===== src/rtl/alu_mc.sv =====
// Registered multi-cycle ALU: single-cycle ops complete on the accept edge; divide runs an iterative restoring divider.
// Optional macro ALU_OVF_EN adds a registered signed-overflow output.
module alu_mc #(
    parameter int WIDTH = 32,
    localparam int SHW = $clog2(WIDTH)
) (
    input  logic             clk,
    input  logic             rst,
    input  logic             in_valid,
    output logic             in_ready,
    input  logic [WIDTH-1:0] a,
    input  logic [WIDTH-1:0] b,
    input  logic [4:0]       s,
    output logic             out_valid,
    input  logic             out_ready,
    output logic [WIDTH-1:0] out,
    output logic [WIDTH-1:0] mulhi,
    output logic             carry,
    output logic             zero,
    output logic             dz
`ifdef ALU_OVF_EN
    ,
    output logic             ovf
`endif
);

    typedef enum logic [1:0] {IDLE, DIV, DONE} state_t;

    state_t state_q, state_d;
    logic [WIDTH-1:0] out_q, out_d, mulhi_q, mulhi_d;
    logic carry_q, carry_d, zero_q, zero_d, dz_q, dz_d, out_valid_q, out_valid_d;
    logic [WIDTH-1:0] rem_q, rem_d, quo_q, quo_d, dvs_q, dvs_d;
    logic [SHW-1:0] cnt_q, cnt_d;

    logic             in_ready_c, accept;
    logic [WIDTH:0]   add_w, inc_w;
    logic [WIDTH-1:0] sub_w, dec_w, nega_w, negb_w;
    logic [2*WIDTH-1:0] prod_w;
    logic [WIDTH-1:0] res_c, hi_c;
    logic             cy_c, dz_c;
    logic [WIDTH:0]   rem_sh;
    logic [WIDTH-1:0] rem_nx, quo_nx;

    function automatic logic [WIDTH-1:0] gray2bin(input logic [WIDTH-1:0] g);
        logic [WIDTH-1:0] r;
        r[WIDTH-1] = g[WIDTH-1];
        for (int i = WIDTH - 2; i >= 0; i--) r[i] = r[i+1] ^ g[i];
        return r;
    endfunction

    function automatic logic [WIDTH-1:0] bitrev(input logic [WIDTH-1:0] v);
        logic [WIDTH-1:0] r;
        for (int i = 0; i < WIDTH; i++) r[i] = v[WIDTH-1-i];
        return r;
    endfunction

    assign add_w  = {1'b0, a} + {1'b0, b};
    assign inc_w  = {1'b0, a} + (WIDTH+1)'(1);
    assign sub_w  = a - b;
    assign dec_w  = a - WIDTH'(1);
    assign nega_w = '0 - a;
    assign negb_w = '0 - b;
    assign prod_w = {{WIDTH{1'b0}}, a} * {{WIDTH{1'b0}}, b};

    always_comb begin
        res_c = '0;
        hi_c  = '0;
        cy_c  = 1'b0;
        dz_c  = 1'b0;
        case (s)
            5'd0:  begin res_c = add_w[WIDTH-1:0]; cy_c = add_w[WIDTH]; end
            5'd1:  begin res_c = sub_w; cy_c = (a < b); end
            5'd2:  begin res_c = prod_w[WIDTH-1:0]; hi_c = prod_w[2*WIDTH-1:WIDTH]; end
            // Only the b==0 case reaches this result; nonzero divisors go to the FSM.
            5'd3:  begin res_c = '0; hi_c = a; dz_c = (b == '0); end
            5'd4:  res_c = ~a;
            5'd5:  res_c = a & b;
            5'd6:  res_c = ~(a & b);
            5'd7:  res_c = a | b;
            5'd8:  res_c = ~(a | b);
            5'd9:  res_c = gray2bin(b);
            5'd10: res_c = (a > b) ? '1 : '0;
            5'd11: res_c = nega_w;
            5'd12: res_c = negb_w;
            5'd13: res_c = ~a;
            5'd14: res_c = ~b;
            5'd15: res_c = (a == b) ? '1 : '0;
            5'd16: res_c = gray2bin(a);
            5'd17: res_c = b ^ (b >> 1);
            5'd18: res_c = a ^ (a >> 1);
            5'd19: res_c = a ^ b;
            5'd20: res_c = ~(a ^ b);
            5'd21: res_c = {{(WIDTH-1){1'b0}}, a[0] & b[0]};
            5'd22: res_c = {{(WIDTH-1){1'b0}}, a[0] | b[0]};
            5'd23: res_c = {{(WIDTH-1){1'b0}}, ~a[0]};
            5'd24: begin res_c = inc_w[WIDTH-1:0]; cy_c = inc_w[WIDTH]; end
            5'd25: begin res_c = dec_w; cy_c = (a == '0); end
            5'd26: res_c = a >> b[SHW-1:0];
            5'd27: res_c = '0;
            5'd28: res_c = bitrev(a);
            5'd29: res_c = {{(WIDTH-1){1'b0}}, ^a};
            5'd30: res_c = {{(WIDTH-1){1'b0}}, ^b};
            5'd31: res_c = a << b[SHW-1:0];
            default: res_c = '0;
        endcase
    end

`ifdef ALU_OVF_EN
    logic ovf_q, ovf_d, ov_c;

    always_comb begin
        ov_c = 1'b0;
        case (s)
            5'd0:  ov_c = (a[WIDTH-1] == b[WIDTH-1]) && (add_w[WIDTH-1] != a[WIDTH-1]);
            5'd1:  ov_c = (a[WIDTH-1] != b[WIDTH-1]) && (sub_w[WIDTH-1] != a[WIDTH-1]);
            5'd11: ov_c = a[WIDTH-1] && nega_w[WIDTH-1];
            5'd12: ov_c = b[WIDTH-1] && negb_w[WIDTH-1];
            5'd24: ov_c = !a[WIDTH-1] && inc_w[WIDTH-1];
            5'd25: ov_c = a[WIDTH-1] && !dec_w[WIDTH-1];
            default: ov_c = 1'b0;
        endcase
    end

    assign ovf = ovf_q;
`endif

    // One restoring step: rem < dvs always holds, so the shifted value fits WIDTH+1 bits
    // and the difference fits back into WIDTH bits.
    assign rem_sh = {rem_q, quo_q[WIDTH-1]};
    always_comb begin
        rem_nx = rem_sh[WIDTH-1:0];
        quo_nx = {quo_q[WIDTH-2:0], 1'b0};
        if (rem_sh >= {1'b0, dvs_q}) begin
            rem_nx = rem_sh[WIDTH-1:0] - dvs_q;
            quo_nx[0] = 1'b1;
        end
    end

    assign in_ready_c = (state_q == IDLE) && (!out_valid_q || out_ready) && !rst;
    assign accept     = in_valid && in_ready_c;

    always_comb begin
        state_d     = state_q;
        out_d       = out_q;
        mulhi_d     = mulhi_q;
        carry_d     = carry_q;
        zero_d      = zero_q;
        dz_d        = dz_q;
        out_valid_d = out_valid_q;
        rem_d       = rem_q;
        quo_d       = quo_q;
        dvs_d       = dvs_q;
        cnt_d       = cnt_q;
`ifdef ALU_OVF_EN
        ovf_d       = ovf_q;
`endif
        case (state_q)
            IDLE: begin
                if (out_valid_q && out_ready) out_valid_d = 1'b0;
                if (accept) begin
                    if (s == 5'd3 && b != '0) begin
                        state_d     = DIV;
                        rem_d       = '0;
                        quo_d       = a;
                        dvs_d       = b;
                        cnt_d       = SHW'(WIDTH - 1);
                        out_valid_d = 1'b0;
                    end else begin
                        out_d       = res_c;
                        mulhi_d     = hi_c;
                        carry_d     = cy_c;
                        dz_d        = dz_c;
                        zero_d      = (res_c == '0);
                        out_valid_d = 1'b1;
`ifdef ALU_OVF_EN
                        ovf_d       = ov_c;
`endif
                    end
                end
            end
            DIV: begin
                rem_d = rem_nx;
                quo_d = quo_nx;
                cnt_d = cnt_q - SHW'(1);
                if (cnt_q == '0) begin
                    state_d     = DONE;
                    out_d       = quo_nx;
                    mulhi_d     = rem_nx;
                    carry_d     = 1'b0;
                    dz_d        = 1'b0;
                    zero_d      = (quo_nx == '0);
                    out_valid_d = 1'b1;
`ifdef ALU_OVF_EN
                    ovf_d       = 1'b0;
`endif
                end
            end
            DONE: begin
                if (out_ready) begin
                    out_valid_d = 1'b0;
                    state_d     = IDLE;
                end
            end
            default: state_d = IDLE;
        endcase
    end

    always_ff @(posedge clk) begin
        if (rst) begin
            state_q     <= IDLE;
            out_q       <= '0;
            mulhi_q     <= '0;
            carry_q     <= 1'b0;
            zero_q      <= 1'b0;
            dz_q        <= 1'b0;
            out_valid_q <= 1'b0;
            rem_q       <= '0;
            quo_q       <= '0;
            dvs_q       <= '0;
            cnt_q       <= '0;
`ifdef ALU_OVF_EN
            ovf_q       <= 1'b0;
`endif
        end else begin
            state_q     <= state_d;
            out_q       <= out_d;
            mulhi_q     <= mulhi_d;
            carry_q     <= carry_d;
            zero_q      <= zero_d;
            dz_q        <= dz_d;
            out_valid_q <= out_valid_d;
            rem_q       <= rem_d;
            quo_q       <= quo_d;
            dvs_q       <= dvs_d;
            cnt_q       <= cnt_d;
`ifdef ALU_OVF_EN
            ovf_q       <= ovf_d;
`endif
        end
    end

    assign in_ready  = in_ready_c;
    assign out_valid = out_valid_q;
    assign out       = out_q;
    assign mulhi     = mulhi_q;
    assign carry     = carry_q;
    assign zero      = zero_q;
    assign dz        = dz_q;

endmodule

===== config.mk =====
export PLATFORM = asap7
export DESIGN_NAME = alu_mc
export DESIGN_NICKNAME = d
export VERILOG_FILES = /design/src/rtl/alu_mc.sv
export SDC_FILE = /design/constraint.sdc
export NUM_CORES = 2
export LEC_CHECK = 0
export BUFFER_PORTS_ARGS = -buffer_cell BUFx3_ASAP7_75t_R
export CAP_MARGIN = 40
export CELL_PAD_IN_SITES_DETAIL_PLACEMENT = 0
export CELL_PAD_IN_SITES_GLOBAL_PLACEMENT = 2
export CORE_UTILIZATION = 38
export CORNER = BC
export DETAILED_ROUTE_END_ITERATION = 12
export PLACE_DENSITY = 0.83
export SLEW_MARGIN = 20
export SYNTH_ARGS = -nofsm -noshare
export SYNTH_HDL_FRONTEND = slang
export SYNTH_SLANG_ARGS = --single-unit
export TNS_END_PERCENT = 100

===== constraint.sdc =====
# times in ps, capacitances in fF
create_clock -name clk -period 1348 [get_ports clk]
set_clock_uncertainty 5 [all_clocks]
set_input_delay 404.4 -clock clk [delete_from_list [all_inputs] [get_ports clk]]
set_output_delay 404.4 -clock clk [all_outputs]
set_load 10 [all_outputs]

Yosys cells after proc, flatten, opt, wreduce, memory -nomap -nowiden
Cells that the tools add are included.
{"block": "totals", "elab_cells": 214, "register_bits": 171}
{"block": "op_classes", "n_addsub": 8, "magnitude_cmp": 3, "n_reduce_logical": 27, "multipliers": 1, "n_shift": 2, "eq_ne": 40, "mux": 47, "bitwise_logic": 75}
{"operator": "$pmux 32 s30", "n": 1}
{"operator": "$mux 32", "n": 13}
{"operator": "$pmux 32 s2", "n": 5}
{"operator": "$not 32->32", "n": 5}
{"operator": "$logic_not 32->1", "n": 4}
{"operator": "$eq 5x5->1 const B", "n": 16}
{"operator": "$mul 32x32->64", "n": 1}
{"operator": "$reduce_xor 32->1", "n": 2}
{"operator": "$sub 1x32->32 const A", "n": 2}
{"operator": "$sub 32x32->32", "n": 2}
{"operator": "$xor 32x31->32", "n": 2}
{"operator": "$xor 1x1->1", "n": 62}
{"operator": "$eq 5x4->1 const B", "n": 8}
{"operator": "$add 32x1->33 const B", "n": 1}
{"operator": "$add 32x32->33", "n": 1}
{"operator": "$ge 33x32->1", "n": 1}
{"operator": "$and 32x32->32", "n": 1}
{"operator": "$eq 32x32->1", "n": 1}
{"operator": "$gt 32x32->1", "n": 1}
{"operator": "$lt 32x32->1", "n": 1}
{"operator": "$or 32x32->32", "n": 1}
{"operator": "$reduce_bool 32->1", "n": 1}
{"operator": "$shl 32x5->32", "n": 1}
{"operator": "$shr 32x5->32", "n": 1}
{"operator": "other kinds (32)", "n": 69}

Depth between registers and ports, before layout
{"block": "logic_depth", "ltp_word": 36, "mapped_depth": 44}

Worst setup path before layout
Ideal clock, no wire load.
{"block": "synth_path", "path_type": "in2reg", "from": "input b[3]", "to": "register zero_q (netlist: zero)", "arrival_ps": 1436.0, "cell_stages": 43, "setup_time_ps": 15.2, "n_path_buf": 7, "slack_ps": -108.2, "required_time_ps": 1327.8, "cell_sequence": "BUFx2 > BUFx2 > BUFx2 > BUFx2 > BUFx2 > BUFx2 > BUFx2 > AND2x2 > XNOR2x2 > XNOR2x2 > FAx1 > INVx1 > FAx1 > INVx1 > AO21x1 > AO32x1 > OR3x1 > AND2x2 > [... 7 more ...] > AND2x2 > INVx1 > FAx1 > MAJx2 > MAJx2 > XNOR2x2 > OA211x2 > OA211x2 > OA211x2 > OA211x2 > AND4x1 > AND5x1 > AND5x1 > AND5x1 > AND5x1 > AND5x1 > AND4x1 > AO31x2"}
{"block": "synth_between", "elab_chain_cells": 9}
{"item": "start, declared", "line": "12", "rtl": "input logic [WIDTH-1:0] b,"}
{"item": "branches (longest 9 deep; another with $mul 32x32->64)"}
{"item": "end signal, assigned", "line": "229", "rtl": "zero_q <= zero_d;"}
{"item": "end, declared", "line": "31", "rtl": "logic carry_q, carry_d, zero_q, zero_d, dz_q, dz_d, out_valid_q, out_valid_d;"}
Several ways; the timed one is not identified. The select of a mux whose other input is x is not followed.
A chain may end at the register's enable or synchronous reset.

Worst setup path after layout
{"block": "layout_path", "from": "input b[4]", "to": "register zero_q (netlist: zero)"}
{"block": "layout_between", "elab_chain_cells": 10}
{"item": "branches (longest 10 deep; another with $mul 32x32->64)"}
Several ways; the timed one is not identified. The select of a mux whose other input is x is not followed.

==> reports/summary.md <==
• **maximum number of pins on one net before global-route repair** 96
• **Worst Setup Path Type** in2reg
• **total overflow reported by the global router** 0
• **die outline area** 2600 sq um
• **fraction of layout instances using a drive strength above 1** 0.454
• **Root Buffer Master** BUFx16f_ASAP7_75t_R
• **terminating pin of the worst hold path** mulhi[2]$_SDFFE_PP0P_
• **class of the tightest hold or removal check** reg2reg
• **placeable core area** 2390 sq um
• **transition time at the pin with the least slew margin** 344 ps
• **chip width** 51.0 um
• **max-slew violation total from the final report** 18
• **num ports** 142
• **worst min-delay path startpoint** mulhi[2]$_SDFFE_PP0P_
• **count of cells along the worst register-to-register path** 20
• **Setup WS pre-CTS** 10.9 ps
• **CTS max path bufs** 2
• **combined flip-flop and latch cell area** 49.9 sq um
• **Filler cells** 12153
• **slowest cell on the critical path** FAx1_ASAP7_75t_R
• **post-CTS setup buffers** 0
• **total wire length** 31800 um
• **final setup margin** 63.3 ps
• **xor and xnor area share after synthesis** 0.174
• **most used flip-flop cell after synthesis** DFFHQNx1_ASAP7_75t_R
• **Commonest cells post-synth** INVx1_ASAP7_75t_R, AND2x2_ASAP7_75t_R, XNOR2x2_ASAP7_75t_R
• **most common cell in the synthesized netlist** INVx1_ASAP7_75t_R
• **final net count** 8866
• **Reg2Reg Setup Slack** 788 ps
• **clock latency on the worst-skew pair** 61 ps
• **Setup crit start kind** input pin
• **dominant cells by area after synthesis** FAx1_ASAP7_75t_R, XNOR2x2_ASAP7_75t_R, AND2x2_ASAP7_75t_R
• **Simple-Gate Fraction of Synth Area** 0.245
• **Warnings, synthesis** 1
• **average detailed-routed wire length per instance** 3.72 um
• **H-tree depth** 4
• **combinational family with the most area after synthesis** simple AND/OR/NAND/NOR gates
• **setup-violating endpoint count in the final report** 0
• **normalized max-slew margin** -0.0746
• **total via count in the routed design** 76066
• **Mapped Avg Cell Area** 0.109 sq um
• **number of nets with antenna violations after detailed routing** 0
• **number of gates resized after CTS** 0
• **synthesized instance count** 8397
• **portion of the clock cycle consumed by the worst path in the final layout** 0.953
• **gp weighted congestion** 0.693
• **hold slack** 35.7 ps
• **Yosys top cell area share** 0.157
• **multi-input gate area in the final layout** 753 sq um
• **post-detailed-route DRC marker count** 0
• **maximum clock frequency** 0.778 GHz
• **kind of capture point of the worst setup path** flip-flop
• **Crit Reg-Reg Endpoint** mulhi[24]$_SDFFE_PP0P_
• **global-route wire length before repair** 44400 um
• **Crit Path Max Fanout** 5
• **final-report hold violation count** 0
• **number of antenna cells inserted** 0
• **number of cell rows** 181
• **clock slew at reported path FFs** 12 ps
• **CTS hold repair buffers** 0
• **number of global-route vias before repair** 66970
• **violations in the final reports** slew limit
• **mapped cell area** 914 sq um
• **largest area contributor in the synthesized netlist** FAx1_ASAP7_75t_R
• **adder-cell area share of the yosys netlist** 0.201
• **unrepaired setup endpoints after global routing** no
• **number of DRC markers after the initial detailed-route iteration** 2049
• **initial core utilization** 0.382
• **number of clock sinks seen by CTS** 171
• **number of cells on the worst hold path** 1
• **overall fraction of global-route tracks in use** 0.142
• **P&R area growth vs syn** 0.777%
• **data required time of the worst path** 1391 ps
• **outcome** finished, violations left
• **drt pass-1 iters** 8
• **clock tree from TritonCTS** built
• **number of distinct standard cells referenced by the synthesized netlist** 47
• **Max Cap Violations** 0
• **#FFs+latches synth** 171
• **ratio of routed vias to standard cells** 8.89
• **number of buffers created by CTS** 17
• **arrival time at the worst endpoint** 1327 ps
• **share of flip-flops with an asynchronous set or reset after synthesis** 0
• **Port Buffers** 141
• **shortest clock period the worst path allows after layout** 1285 ps
• **syn_nets** 9173
• **fraction of the yosys area taken by sequential cells** 0.0546
• **Compound-Gate Fraction of Synth Area** 0.205
• **height of the die** 51.0 um
• **setup TNS after final layout** 0 ps
• **hpwl dp** 24300 um
• **launching point of the worst reg2reg path** dvs_q[0]$_SDFFE_PP0P_
• **highest cell delay on the worst timing path** 78 ps
-- flip-flops by register name (all words and copies together) (netlist names) --
name,count
cnt_q,5
zero,1
mulhi,32
dz,1
state_q,2
out_valid,1
carry,1
dvs_q,32
rem_q,32
quo_q,32
out,32
-- cells by family (layout without fill, tap and decap cells) --
kind of cell,count (synthesis),in the layout
flip-flops,171,171
adder cells (fa/ha/maj),1007,1007
AO/OA/AOI/OAI,1599,1599
buffers and inverters,2136,1842
AND/OR/NAND/NOR,2494,2494
XOR/XNOR,990,990
-- per-stage QoR --
step	area (sq um)	utilization	std cells
2_1_floorplan	918	-	8397
3_3_place_gp	907	0.379	8510
3_5_place_dp	909	0.380	8519
4_1_cts	920	0.384	8551
5_1_grt	921	0.385	8556
6_report	921	0.385	8556
-- how the worst max path moves through the flow --
stage | cells past startpoint | end | slack, ps | from
2_1_floorplan | 43 | zero$_SDFFE_PP0P_ | -3 | b[3]
3_3_place_gp | 37 | zero$_SDFFE_PP0P_ | 16 | b[4]
3_5_place_dp | 37 | zero$_SDFFE_PP0P_ | 11 | b[4]
4_1_cts | 37 | zero$_SDFFE_PP0P_ | 83 | b[4]
5_1_grt | 37 | zero$_SDFFE_PP0P_ | 47 | b[4]
6_report | 37 | zero$_SDFFE_PP0P_ | 63 | b[4]
-- layout by cell type (no fill, tap or decap), types with 57 or more instances in the layout --
master / n
AND3x1_ASAP7_75t_R: 180
AND4x1_ASAP7_75t_R: 90
XOR2x2_ASAP7_75t_R: 216
AO21x1_ASAP7_75t_R: 390
OA211x2_ASAP7_75t_R: 350
BUFx3_ASAP7_75t_R: 245
OAI21x1_ASAP7_75t_R: 64
XNOR2x2_ASAP7_75t_R: 773
AOI211x1_ASAP7_75t_R: 81
FAx1_ASAP7_75t_R: 703
AOI21x1_ASAP7_75t_R: 87
AO221x1_ASAP7_75t_R: 91
OR2x2_ASAP7_75t_R: 153
INVx1_ASAP7_75t_R: 1536
NOR2x1_ASAP7_75t_R: 185
NAND2x1_ASAP7_75t_R: 381
DFFHQNx1_ASAP7_75t_R: 171
MAJx2_ASAP7_75t_R: 304
OR3x1_ASAP7_75t_R: 163
AND2x2_ASAP7_75t_R: 1209
AO32x1_ASAP7_75t_R: 57
OA21x2_ASAP7_75t_R: 284
-- final cells by class --
cell class | instances | area share
clock buffers | 19 | 0.00850
repair buffers | 271 | 0.0288
inverters | 1539 | 0.0731
well taps | 453 | 0.0143
multi-input cells | 6090 | 0.818
flip-flops and latches | 171 | 0.0541
clock inverters | 13 | 0.00339
-- routing by layer --
| layer | vias to the layer above | part of all wire | track usage | wire, um |
|---|---|---|---|---|
| M1 | 24791 | - | - | - |
| M2 | 43765 | 0.34 | 0.316 | 10700 |
| M3 | 6557 | 0.47 | 0.285 | 15100 |
| M4 | 835 | 0.14 | 0.0573 | 4570 |
| M5 | 106 | 0.040 | 0.0317 | 1260 |
| M6 | 12 | 0.0054 | 0.00343 | 173 |
| M7 | - | 0.0011 | 0.00116 | 34 |
-- worst max-delay path, delay by kind of cell --
kind            cells  cell delay (ps)
simple gates       13              332
fa+ha+maj           7              247
compound gates      9              188
xor+xnor            4               92
buf+inv             4               56
Power is not shown: default switching activity piles up to over one toggle a cycle in this logic, so the estimate is an artifact.
